$ cat src/rtl/alu_arbiter.sv
// ============================================================================
// Module  : alu_arbiter
// Purpose : Round-robin share of one external combinational ALU, one op in flight
// Revision: 1.0
// ============================================================================
`default_nettype none

`ifndef ALU_DATA_WIDTH
`define ALU_DATA_WIDTH 32
`endif
`ifndef ALU_CONTROL_WIDTH
`define ALU_CONTROL_WIDTH 4
`endif
`ifndef INST_ADDR_WIDTH
`define INST_ADDR_WIDTH 32
`endif

module alu_arbiter #(
    parameter int DW = `ALU_DATA_WIDTH,
    parameter int CW = `ALU_CONTROL_WIDTH,
    parameter int AW = `INST_ADDR_WIDTH
) (
    input  logic          clk,
    input  logic          rst_n,
    input  logic          req0_valid,
    output logic          req0_ready,
    input  logic [DW-1:0] req0_data_1,
    input  logic [DW-1:0] req0_data_2,
    input  logic [CW-1:0] req0_control,
    input  logic [AW-1:0] req0_pc,
    input  logic          req1_valid,
    output logic          req1_ready,
    input  logic [DW-1:0] req1_data_1,
    input  logic [DW-1:0] req1_data_2,
    input  logic [CW-1:0] req1_control,
    input  logic [AW-1:0] req1_pc,
    output logic          rsp0_valid,
    input  logic          rsp0_ready,
    output logic [DW-1:0] rsp0_data,
    output logic          rsp0_zero,
    output logic          rsp1_valid,
    input  logic          rsp1_ready,
    output logic [DW-1:0] rsp1_data,
    output logic          rsp1_zero,
    output logic [DW-1:0] alu_data_1,
    output logic [DW-1:0] alu_data_2,
    output logic [CW-1:0] alu_control,
    output logic [AW-1:0] alu_pc,
    input  logic [DW-1:0] alu_result,
    input  logic          alu_zero
);

    typedef enum logic [1:0] {
        IDLE = 2'd0,
        EXEC = 2'd1,
        RESP = 2'd2
    } state_t;

    state_t        state;
    state_t        state_nxt;
    logic          last_gnt;
    logic          gnt_id;
    logic          grant;
    logic          accept;
    logic          rsp_ready_sel;
    logic [DW-1:0] op1_q;
    logic [DW-1:0] op2_q;
    logic [CW-1:0] ctrl_q;
    logic [AW-1:0] pc_q;
    logic [DW-1:0] res_q;
    logic          zero_q;

    // Under contention the requester that did not win last time is chosen.
    always_comb begin
        grant = 1'b0;
        if (req0_valid && req1_valid) begin
            grant = ~last_gnt;
        end else if (req1_valid) begin
            grant = 1'b1;
        end
    end

    // Gated by rst_n so ready is also low while reset is held.
    assign req0_ready    = rst_n && (state == IDLE) && req0_valid && !grant;
    assign req1_ready    = rst_n && (state == IDLE) && req1_valid && grant;
    assign accept        = req0_ready || req1_ready;
    assign rsp_ready_sel = gnt_id ? rsp1_ready : rsp0_ready;

    always_comb begin
        state_nxt = state;
        case (state)
            IDLE:    if (accept) state_nxt = EXEC;
            EXEC:    state_nxt = RESP;
            RESP:    if (rsp_ready_sel) state_nxt = IDLE;
            default: state_nxt = IDLE;
        endcase
    end

    always_ff @(posedge clk or negedge rst_n) begin
        if (!rst_n) begin
            state <= IDLE;
        end else begin
            state <= state_nxt;
        end
    end

    always_ff @(posedge clk or negedge rst_n) begin
        if (!rst_n) begin
            last_gnt <= 1'b1;
            gnt_id   <= 1'b0;
            op1_q    <= '0;
            op2_q    <= '0;
            ctrl_q   <= '0;
            pc_q     <= '0;
            res_q    <= '0;
            zero_q   <= 1'b0;
        end else begin
            if (accept) begin
                last_gnt <= grant;
                gnt_id   <= grant;
                op1_q    <= grant ? req1_data_1  : req0_data_1;
                op2_q    <= grant ? req1_data_2  : req0_data_2;
                ctrl_q   <= grant ? req1_control : req0_control;
                pc_q     <= grant ? req1_pc      : req0_pc;
            end
            if (state == EXEC) begin
                res_q  <= alu_result;
                zero_q <= alu_zero;
            end
        end
    end

    assign alu_data_1  = op1_q;
    assign alu_data_2  = op2_q;
    assign alu_control = ctrl_q;
    assign alu_pc      = pc_q;

    assign rsp0_valid  = (state == RESP) && !gnt_id;
    assign rsp1_valid  = (state == RESP) && gnt_id;
    assign rsp0_data   = res_q;
    assign rsp1_data   = res_q;
    assign rsp0_zero   = zero_q;
    assign rsp1_zero   = zero_q;

endmodule

`default_nettype wire

$ cat config.mk
export PLATFORM = asap7
export DESIGN_NAME = alu_arbiter
export DESIGN_NICKNAME = d
export VERILOG_FILES = /design/src/rtl/alu_arbiter.sv
export SDC_FILE = /design/constraint.sdc
export NUM_CORES = 1
export LEC_CHECK = 0
export BUFFER_PORTS_ARGS = -buffer_cell BUFx4_ASAP7_75t_R
export CAP_MARGIN = 20
export CORE_MARGIN = 2.5
export CORE_UTILIZATION = 40
export CORNER = BC
export CTS_CLUSTER_DIAMETER = 50
export DETAILED_ROUTE_END_ITERATION = 6
export HOLD_SLACK_MARGIN = 5.0
export PLACE_DENSITY = 0.76
export SLEW_MARGIN = 20
export SYNTH_ARGS = -nofsm -noshare
export SYNTH_HDL_FRONTEND = slang
export SYNTH_SLANG_ARGS = --single-unit
$ cat constraint.sdc
# times in ps, capacitances in fF
create_clock -name clk -period 470 [get_ports clk]
set_input_delay 23.5 -clock clk [delete_from_list [all_inputs] [get_ports clk]]
set_output_delay 23.5 -clock clk [all_outputs]
set_load 1 [all_outputs]
==> key figures, run 1 <==
Timing
  • Least-Margin Pin Slew: 226 ps
  • F_max: 3640 MHz
  • Final number of setup-violating endpoints: 0
  • RSZ-0062 raised after global routing: no
  • Final hold vios: 0
  • Setup TNS: 0 ps
  • PnR worst setup slack: 195 ps
  • Final Max Slew Viols: 0
  • Tmin final: 275 ps
  • Max_slew headroom: 29.3%
  • Final clock skew: 3.33 ps
  • Fin crit share: 58.4%

Setup path
  • Critical Path AT: 321 ps
  • Setup Crit Path Kind: register to register
  • CP startpoint kind: register
  • R2R Setup Slk: 195 ps
  • Crit. End Element: register
  • WP data required: 516 ps
  • Max FO, Critical Path: 54

Clock tree
  • Postcts setup bufs: 0
  • Post-CTS sizing: 0
  • Largest buffer count on any clock path: 2
  • Worst-path clk slew: 12 ps
  • CTS tree: done
  • H-Tree Level Count: 4
  • Worst skew pair latency: 61 ps
  • Post-CTS Hold Buffers: 275
  • CTS root buf: BUFx4
  • Total CTS buffers: 17
  • Sink Count: 137

Power
  • Power Total: 2880 µW
  • Maximum vdd drop: 8.99 mV
  • LEAKAGE: 0.105 µW
  • Pwr Density: 15,400 mW/mm²

Die
  • Die W: 21.4 µm
  • DIE AREA: 457 µm²
  • I/O Pins: 409
  • Die H: 21.4 µm
  • Initial Util: 41.2%
  • Row cnt: 59
  • Core area: 260 µm²

Drt
  • Wire length on M3: 1930 µm
  • Via count: 11,100
  • M4 wire length: 757 µm
  • DRC violations left: 0
  • Vias per cell: 6.31
  • WL/cell: 2.44 µm
  • Initial DRT Pass Iterations: 4
  • Antenna Nets Post-Route: 0
  • DRT M2 WL: 1180 µm
  • Final WL: 4270 µm
  • Initial DRC Count: 334

Outcome
  • Outcome: completed

Synth
  • Synth cell types: 17
  • Largest family of logic cells by synthesized area: compound AO/OA/AOI/OAI gates
  • Cells after Synth: 754
  • Post-Syn Area: 107 µm²
  • Compound-Gate Fraction of Synth Area: 26.4%
  • Synthesized flop and latch total: 137
  • Simple-Gate Fraction of Synth Area: 11.9%
  • Average size of a mapped cell: 0.142 µm²
  • Register area share after synthesis: 48.5%
  • XOR/XNOR Fraction of Synth Area: 0%
  • YS warnings: 1
  • Adder-Cell Fraction of Synth Area: 0%

Place
  • Placer Congestion: 0.549
  • DP Worst Slack: 165 ps
  • DP HPWL: 2930 µm
  • Port buffer count: 408

Run
  • MaxCap Viol Count: 0

Finish
  • Share of cells above drive strength 1: 64.0%
  • Nets: 1,859
  • Number of diodes: 0
  • Synthesis-to-finish area growth: 74.3%

Global routing
  • GR Overflow Total: 0
  • Vias in the first global route: 10,200
  • All-layer global routing usage: 10.4%
  • Global-route wire length before repair: 5950 µm
  • Largest net degree at the start of global routing: 102

Min path
  • Worst min-delay path class: input pin to register
[logic make-up (layout without fill, tap and decap cells)]
group | count (synthesis) | count (layout)
simple gates | 144 | 144
flops | 137 | 137
compound gates | 239 | 239
other cells | 1 | 137
buf+inv | 233 | 976
[state kept, by name, indices dropped and copies added, names as in the netlist]
register,count
alu_data_1,32
alu_data_2,32
alu_pc,32
rsp0_data,32
alu_control,4
state,2
gnt_id,1
last_gnt,1
rsp0_zero,1
[cells in the mapped netlist]
master	n	area (µm²)
BUFx4f	8	0.933
AND3x4	1	0.204
BUFx2	74	5.39
AO221x1	100	14.6
NOR2x1	34	2.97
BUFx6f	12	1.75
TIEHIx1	1	0.0437
OAI21x1	2	0.233
OR2x2	1	0.0875
AO21x1	37	3.24
OA21x2	100	10.2
BUFx3	1	0.0875
INVx1	138	6.04
DFFASRHQNx1	137	51.9
AND3x1	5	0.437
AND2x2	101	8.84
NAND2x1	2	0.175
[layer usage]
| layer | vias up | part of all wire [%] | track usage, % |
|---|---|---|---|
| M1 | 4079 | - | - |
| M2 | 5673 | 28 | 18.2 |
| M3 | 1040 | 45 | 19.1 |
| M4 | 263 | 18 | 8.28 |
| M5 | 0 | 9.2 | 6.31 |
| M6 | 0 | 0 | 0 |
| M7 | - | 0 | 0 |
[path summary, 6_finish.rpt]
path | start | end | cells after the start
setup / recovery | state[0]$_DFFE_PN0P_ | alu_data_2[11]$_DFFE_PN0P_ | 5
hold / removal | req1_data_2[14] | alu_data_2[14]$_DFFE_PN0P_ | 4
setup reg to reg | state[0]$_DFFE_PN0P_ | alu_data_2[11]$_DFFE_PN0P_ | 5
hold reg to reg | alu_data_2[1]$_DFFE_PN0P_ | alu_data_2[1]$_DFFE_PN0P_ | 2
max in group asynchronous | rst_n | rsp0_data[25]$_DFFE_PN0P_ | 5
min in group asynchronous | rst_n | alu_data_2[22]$_DFFE_PN0P_ | 4
[area by class of cell]
cell class / instances / area [µm²]
Sequential cell: 137 / 51.9
Clock inverter: 12 / 2.10
Timing Repair Buffer: 806 / 72.3
Fill cell: 1149 / 73.1
Tap cell: 118 / 3.44
Tie cell: 137 / 5.99
Clock buffer: 20 / 3.85
Inverter: 138 / 6.05
Multi-Input combinational cell: 383 / 41.1
[layout by cell type, fill, tap and decap left out, drive strengths merged]
cell type,count
AND2,101
AND3,6
AO21,37
AO221,100
BUF,826
CKINVDC,4
DFFASRHQN,137
INV,146
NAND2,2
NOR2,34
OA21,100
OAI21,2
OR2,1
TIEHI,137
[metrics by stage]
| stage | cells | utilization, % | area, µm² | hold slack, ps |
|---|---|---|---|---|
| 3_5_place_dp | 1329 | 58.5 | 152 | 43.3 |
| 4_1_cts | 1636 | 68.5 | 178 | -7.79 |
| 5_1_grt | 1751 | 71.9 | 187 | 5.09 |
| 2_1_floorplan | 890 | - | 113 | -2.29 |
| 6_report | 1751 | 71.9 | 187 | 6.46 |
| 3_3_place_gp | 1325 | 58.0 | 151 | 43.0 |
[power by group]
part	internal [µW]	switching, µW	total [µW]	leakage [µW]
combinational	954	603	1560	0.0840
sequential	775	95.1	870	0.0165
clock	247	209	456	0.00464
[critical path, cell delays in order, from the launching register on]
cell,delay (ps)
DFFASRHQNx1,58
AND3x4,29
OAI21x1,12
INVx2,64
BUFx6f,40
OA21x2,26
Power figures use the tool's default switching activity.
==> run 2, diff against run 1 <==
ABC_AREA = 1   (was unset)
PLACE_DENSITY = 0.74   (was 0.76)
clock period = 280 ps   (was 470 ps; I/O delays follow)
==> run 2 against run 1 <==
  * Power is 98% higher
  * Critical path type unchanged
  * Critical path depth up 2
  * Setup slack worse by 170 ps
  * Clock skew down 0.87 ps
  * Combinational power is 130% higher
  * Largest cell class unchanged
  * Clock power up 64%
  * Register-to-register slack lost 170 ps
  * Via count grew 13%
  * Global-route usage is 1.3 points lower
  * Utilization is 0.94 points higher
==> key figures, run 2 <==
Outcome
  • Outcome: completed

Setup path
  • Max FO, Critical Path: 56 (+3.7%)
  • Crit-path slowest cell: DFFASRHQNx1
  • Crit path buffers/inverters: 3 (+1)
  • Worst flop-to-flop path startpoint: last_gnt$_DFFE_PN1P_
  • WP data required: 328 ps (-188 ps)
  • Crit. End Element: register
  • CP startpoint kind: register
  • Setup Crit Path Kind: register to register
  • Critical path cell sequence: OAI21x1, BUFx6f, NAND2x1, OAI21x1, BUFx2, OAI21x1, BUFx2
  • Critical Path AT: 299 ps (-22 ps)
  • Reg-to-reg endpoint: alu_data_1[12]$_DFFE_PN0P_
  • Reg2Reg Depth: 7 (+2)
  • R2R Setup Slk: 29 ps (-166 ps)
  • Crit path max-delay family: buffers and inverters
  • Highest cell delay on the worst timing path: 47 ps (-17 ps)
  • Most Frequent Cell on Critical Path: OAI21x1

Timing
  • Setup TNS: 0 ps (unchanged)
  • Final number of setup-violating endpoints: 0 (unchanged)
  • Fin crit share: 89.5% (+31 points)
  • Final Max Slew Viols: 0 (unchanged)
  • RSZ-0062 raised after global routing: no
  • Max_slew headroom: 58.3% (+29 points)
  • Final clock skew: 2.46 ps (-0.871 ps)
  • Final hold vios: 0 (unchanged)
  • Tmin final: 251 ps (-23.9 ps)
  • Hold_ws: 6.57 ps (+0.108 ps)
  • F_max: 3990 MHz (+9.5%)
  • Least-Margin Pin Slew: 134 ps (-92.9 ps)

Synth
  • Yosys top cell by area: DFFASRHQNx1
  • Average size of a mapped cell: 0.133 µm² (-6.4%)
  • Synth Flop Type: DFFASRHQNx1
  • Most common cell in the netlist: INVx1
  • Post-Syn Area: 126 µm² (+17%)
  • Asr flop ratio synth: 100% (unchanged)
  • Synth cell types: 19 (+2)
  • Yosys top cell area share: 41.3% (-7.2 points)
  • Top post-synthesis cells by count: 239 x INVx1, 203 x OAI21x1, 146 x NAND2x1
  • Cells after Synth: 946 (+25%)
  • Synthesized flop and latch total: 137 (unchanged)
  • YS warnings: 1 (unchanged)
  • Register area share after synthesis: 41.3% (-7.2 points)
  • Synth top area cells: DFFASRHQNx1 41%, OAI21x1 19%, NAND2x2 11%

Drt
  • Wire length on M3: 2260 µm (+17%)
  • DRC violations left: 0 (unchanged)
  • Initial DRT Pass Iterations: 4 (unchanged)
  • Initial DRC Count: 207 (-38%)
  • WL/cell: 2.08 µm (-15%)
  • Via count: 12,500 (+13%)
  • Final WL: 4610 µm (+8.1%)
  • M4 wire length: 615 µm (-19%)
  • DRT M2 WL: 1310 µm (+11%)
  • Vias per cell: 5.64 (-11%)
  • Antenna Nets Post-Route: 0 (unchanged)

Finish
  • Number of diodes: 0 (unchanged)
  • Most frequent cells in the layout: 627 x BUFx2, 409 x BUFx4, 239 x INVx1
  • Share of cells above drive strength 1: 58.5% (-5.5 points)
  • Layout fillers: 1,204 (+4.8%)
  • Most common cell after layout, fill and taps aside: BUFx2
  • Synthesis-to-finish area growth: 76.6%
  • Nets: 2,321 (+25%)
  • Layout Utilization: 72.8% (+0.94 points)

Die
  • Die H: 22.7 µm (+6.4%)
  • DIE AREA: 517 µm² (+13%)
  • Initial Util: 41.2% (about the same)
  • Core area: 305 µm² (+17%)
  • Row cnt: 64 (+8.5%)
  • Die W: 22.7 µm (+6.4%)
  • I/O Pins: 409 (unchanged)

Global routing
  • Vias in the first global route: 10,700 (+4.4%)
  • GR Overflow Total: 0 (unchanged)
  • All-layer global routing usage: 9.12% (-1.3 points)
  • Largest net degree at the start of global routing: 120 (+18%)
  • Global-route wire length before repair: 5880 µm (-1.2%)

Power
  • Pwr Density: 25,600 mW/mm² (+66%)
  • Switching share of power: 36.4% (+5.0 points)
  • Clock network power share: 13.1% (-2.7 points)
  • P_sw: 2080 µW (+130%)
  • Seq pwr share: 25.4% (-4.8 points)
  • Combinational power share: 61.5% (+7.5 points)
  • Power Total: 5700 µW (+98%)
  • LEAKAGE: 0.122 µW (+16%)
  • Maximum vdd drop: 6.95 mV (-23%)
  • Power Internal: 3620 µW (+83%)

Min path
  • Hold path depth: 7 (+3)
  • Hold EP: alu_data_2[0]$_DFFE_PN0P_
  • Hold Crit Start: req0_data_2[0]
  • Worst min-delay path class: input pin to register

Place
  • DP HPWL: 3050 µm (+4.0%)
  • Placer Congestion: 0.552 (+0.55%)
  • Port buffer count: 408 (unchanged)

Clock tree
  • Largest buffer count on any clock path: 2 (unchanged)
  • Worst skew pair latency: 61 ps (about the same)
  • CTS root buf: BUFx4
  • Sink Count: 137 (unchanged)
  • H-Tree Level Count: 4 (unchanged)
  • Post-CTS sizing: 0 (unchanged)
  • Worst-path clk slew: 11 ps (about the same)
  • CTS tree: done
  • Total CTS buffers: 17 (unchanged)

Run
  • MaxCap Viol Count: 0 (unchanged)
## run 2: cell types whose count changed in the layout (fill, tap and decap cells not counted), moves of 4 or more
cell,before,now
BUFx2,389,627
OAI21x1,2,203
NAND2x1,1,146
INVx1,137,239
AND2x2,101,1
AO221x1,100,0
NAND2x2,1,91
OA21x2,100,33
AO21x1,36,3
NOR2x1,33,3
BUFx3,2,16
BUFx6f,2,13
AND3x1,5,0
BUFx16f,5,1
## run 2: how the worst max path moves through the flow
| stage | from | end | depth (start not counted) |
|---|---|---|---|
| after floorplan | state[0]$_DFFE_PN0P_ | alu_control[0]$_DFFE_PN0P_ | 6 |
| after global placement | last_gnt$_DFFE_PN1P_ | alu_data_1[19]$_DFFE_PN0P_ | 6 |
| after detailed placement | last_gnt$_DFFE_PN1P_ | alu_data_1[22]$_DFFE_PN0P_ | 6 |
| after CTS | last_gnt$_DFFE_PN1P_ | alu_data_1[22]$_DFFE_PN0P_ | 7 |
| after global routing | last_gnt$_DFFE_PN1P_ | alu_data_1[12]$_DFFE_PN0P_ | 7 |
| final | last_gnt$_DFFE_PN1P_ | alu_data_1[12]$_DFFE_PN0P_ | 7 |
## run 2: stage by stage
step                setup slack (ps)  instances  instance area, µm²
finish                          29.3       2221                 222
global placement                65.8       1563                 171
detailed placement              65.0       1563                 171
CTS                             47.8       1913                 199
floorplan                        122       1082                 132
global route                    33.8       2221                 222
## run 2: worst register-to-register path: stages (launching register included)
cell and delay (ps):
DFFASRHQNx1 47, OAI21x1 31, BUFx6f 39, NAND2x1 66, OAI21x1 12, BUFx2 19
OAI21x1 8, BUFx2 16
## run 2: power by group through the flow
| stage | combinational [µW] | clock (µW) | sequential [µW] |
|---|---|---|---|
| finish | 3510 | 748 | 1440 |
| global route | 3670 | 785 | 1460 |
| CTS | 3220 | 761 | 1440 |
| detailed placement | 2830 | 0 | 1460 |
| global placement | 2800 | 0 | 1450 |
| floorplan | 1850 | 0 | 1440 |
## run 2: kinds of logic (layout without fill, tap and decap cells)
| logic type | after synthesis | in the layout | synth area share [%] |
|---|---|---|---|
| simple gates | 243 | 243 | 21.2 |
| other cells | 1 | 137 | 0.0348 |
| buf+inv | 325 | 1336 | 15.7 |
| flops | 137 | 137 | 41.3 |
| compound gates | 240 | 240 | 21.8 |
## run 2: cell type report
type	count	area, µm²	share of cell area, %
repair buffers	1065	91.0	40.9
multi-input cells	483	54.0	24.3
flip-flops and latches	137	51.9	23.4
inverters	241	10.6	4.76
tie cells	137	5.99	2.70
clock buffers	21	4.18	1.88
well taps	128	3.73	1.68
clock inverters	9	0.773	0.348
## run 2: timing repair
item	CTS	global route
setup buffers	0	0
hold buffers	320	307
hold endpoints to repair	154	122
## run 2: routing by layer
| layer | share of wire [%] | track usage (%) |
|---|---|---|
| M2 | 28 | 16.1 |
| M3 | 49 | 17.5 |
| M4 | 13 | 5.80 |
| M5 | 9.2 | 5.72 |
| M6 | 0 | 0 |
| M7 | 0 | 0 |
==> run 3, diff against run 2 <==
CTS_BUF_LIST = BUFx16f_ASAP7_75t_R   (was unset)
REMOVE_ABC_BUFFERS = 1   (was unset)
==> run 3 against run 2 <==
  * Clock power up 25%
  * Sequential share of layout area rose by 1.4 points
  * Hold slack worse by 0.86 ps
  * Setup slack better by 25 ps
  * Clock-buffer cell count fell by 4
  * Non-clock buffer count fell by 187
  * First-iteration DRC count down 25%
  * Critical path type unchanged
  * Final cell count is 8.4% lower
  * Highest routed layer unchanged
  * Via count decreased by 7.5%
  * Wire length down 9.6%
  * Power is 1.7% lower
==> key figures, run 3 (same netlist as run 2, synthesis figures left out) <==
Outcome
  • Outcome: completed

Power
  • Clock network power share: 16.7% (+3.6 points)
  • Pwr Density: 26,700 mW/mm² (+4.2%)
  • Power Total: 5600 µW (-1.7%)
  • Combinational power share: 57.5% (-4.0 points)
  • LEAKAGE: 0.115 µW (-5.7%)
  • Seq pwr share: 25.8% (+0.4 points)
  • Maximum vdd drop: 9.05 mV (+30%)
  • Power Internal: 3570 µW (-1.5%)
  • Switching share of power: 36.4% (-0.086 points)
  • P_sw: 2040 µW (-1.9%)

Finish
  • Layout fillers: 1,327 (+10%)
  • Number of diodes: 0 (unchanged)
  • Most common cell after layout, fill and taps aside: BUFx2
  • Most frequent cells in the layout: 439 x BUFx2, 408 x BUFx4, 239 x INVx1
  • Non-filler cells, final: 2,034 (-8.4%)
  • Nets: 2,134 (-8.1%)
  • Synthesis-to-finish area growth: 66.7%
  • Share of cells above drive strength 1: 54.4% (-4.1 points)
  • Layout Utilization: 68.7% (-4.1 points)

Drt
  • Final WL: 4170 µm (-9.6%)
  • DRT M2 WL: 1300 µm (-0.61%)
  • WL/cell: 2.05 µm (-1.2%)
  • Initial DRC Count: 155 (-25%)
  • Initial DRT Pass Iterations: 4 (unchanged)
  • Wire length on M3: 1770 µm (-22%)
  • DRC violations left: 0 (unchanged)
  • M4 wire length: 804 µm (+31%)
  • Antenna Nets Post-Route: 0 (unchanged)
  • Vias per cell: 5.70 (+1.1%)
  • Via count: 11,600 (-7.5%)

Run
  • MaxCap Viol Count: 0 (unchanged)

Place
  • Placed cells: 1,565 (+0.13%)
  • DP HPWL: 3100 µm (+1.6%)
  • Placer Congestion: 0.573 (+3.7%)
  • Port buffer count: 408 (unchanged)

Timing
  • Hold_ws: 5.70 ps (-0.865 ps)
  • Fin crit share: 80.7% (-8.8 points)
  • Final hold vios: 0 (unchanged)
  • F_max: 4430 MHz (+11%)
  • Final Max Slew Viols: 0 (unchanged)
  • Least-Margin Pin Slew: 221 ps (+87.4 ps)
  • RSZ-0062 raised after global routing: no
  • Tmin final: 226 ps (-24.7 ps)
  • Final number of setup-violating endpoints: 0 (unchanged)
  • Final clock skew: 3.06 ps (+0.605 ps)
  • Max_slew headroom: 31.0% (-27 points)

Clock tree
  • Largest buffer count on any clock path: 2 (unchanged)
  • CTS tree: done
  • H-Tree Level Count: 4 (unchanged)
  • Worst skew pair latency: 46 ps (-15 ps)
  • Worst-path clk slew: 9 ps (-2 ps)
  • Total CTS buffers: 17 (unchanged)
  • Postcts setup bufs: 0 (unchanged)
  • CTS root buf: BUFx16f
  • Sink Count: 137 (unchanged)

Global routing
  • GR Overflow Total: 0 (unchanged)
  • Vias in the first global route: 10,700 (+0.084%)
  • All-layer global routing usage: 9.25% (+0.13 points)
  • Largest net degree at the start of global routing: 64 (-47%)
  • Global-route wire length before repair: 5940 µm (+1.1%)

Setup path
  • Total number of cells along the worst setup path: 8 (+1)
  • Reg2Reg Depth: 8 (+1)
  • WP data required: 313 ps (-15 ps)
  • Crit-path slowest cell: DFFASRHQNx1
  • CP startpoint kind: register
  • Critical Path AT: 259 ps (-40 ps)
  • Crit path buffers/inverters: 4 (+1)
  • Most Frequent Cell on Critical Path: OAI21x1
  • Highest cell delay on the worst timing path: 47 ps (about the same)
  • Setup Crit Path Kind: register to register
  • Max FO, Critical Path: 44 (-21%)
  • Critical path cell sequence: OAI21x1, BUFx6f, BUFx6f, NAND2x1, OAI21x1, BUFx2, OAI21x1, BUFx2
  • Crit path max-delay family: buffers and inverters
  • Crit. End Element: register

Die
  • Initial Util: 41.2% (unchanged)
  • DIE AREA: 517 µm² (unchanged)
  • Row cnt: 64 (unchanged)
  • Core area: 305 µm² (unchanged)
  • Die W: 22.7 µm (unchanged)
  • Die H: 22.7 µm (unchanged)
  • I/O Pins: 409 (unchanged)

Min path
  • Hold path depth: 6 (-1)
  • Worst min-delay path class: input pin to register
-- run 3: cell types whose count changed in the layout (fill, tap and decap cells not counted), sizes merged --
| cell | change |
|---|---|
| BUF | -191 |
| INV | +4 |
-- run 3: timing repair --
item	CTS	global route
hold buffers	323	116
gates resized for setup	0	0
endpoints found under the hold margin	148	39
-- run 3: layer usage --
metal	vias up	part of all wire (%)	GRT usage, %
M5	0	7.0	3.49
M4	172	19	7.41
M2	6046	31	18.2
M3	848	42	16.7
M7	-	0	0
M1	4522	-	-
M6	0	0	0
-- run 3: path summary, 6_finish.rpt --
kind	start	endpoint	slack [ps]
max reg2reg	last_gnt$_DFFE_PN1P_	alu_data_1[28]$_DFFE_PN0P_	54
min in group asynchronous	rst_n	rsp0_data[1]$_DFFE_PN0P_	13
max	last_gnt$_DFFE_PN1P_	alu_data_1[28]$_DFFE_PN0P_	54
min reg2reg	rsp0_data[19]$_DFFE_PN0P_	rsp0_data[19]$_DFFE_PN0P_	48
max in group asynchronous	rst_n	last_gnt$_DFFE_PN1P_	166
min	req0_data_1[13]	alu_data_1[13]$_DFFE_PN0P_	6
-- run 3: power groups by stage --
stage	clock, µW	combinational [µW]	sequential, µW
floorplan	0	2390	1450
global placement	0	2800	1450
detailed placement	0	2820	1460
CTS	943	3140	1450
global route	969	3380	1460
finish	933	3220	1450
-- run 3: layout make-up --
| cell class | instances | area [µm²] | area share, % |
|---|---|---|---|
| Inverter | 241 | 10.6 | 5.04 |
| Sequential cell | 137 | 51.9 | 24.8 |
| Tap cell | 128 | 3.73 | 1.78 |
| Tie cell | 137 | 5.99 | 2.86 |
| Multi-Input combinational cell | 483 | 54.0 | 25.8 |
| Timing Repair Buffer | 878 | 77.0 | 36.7 |
| Clock buffer | 17 | 5.45 | 2.60 |
| Clock inverter | 13 | 0.991 | 0.473 |
-- run 3: through the flow --
stage                     setup WS (ps)  setup TNS (ps)  instance area (µm²)
final                              54.0               0                  210
after global routing               48.7               0                  210
after CTS                          64.6               0                  201
after detailed placement           80.9               0                  171
after global placement             78.4               0                  171
after floorplan                    -709          -69776                  123
-- run 3: worst reg2reg max path, delay by kind of cell (launching register included) --
family,cells,stage delay [ps]
buf+inv,4,89
simple gates,1,45
compound gates,3,33
flops,1,47
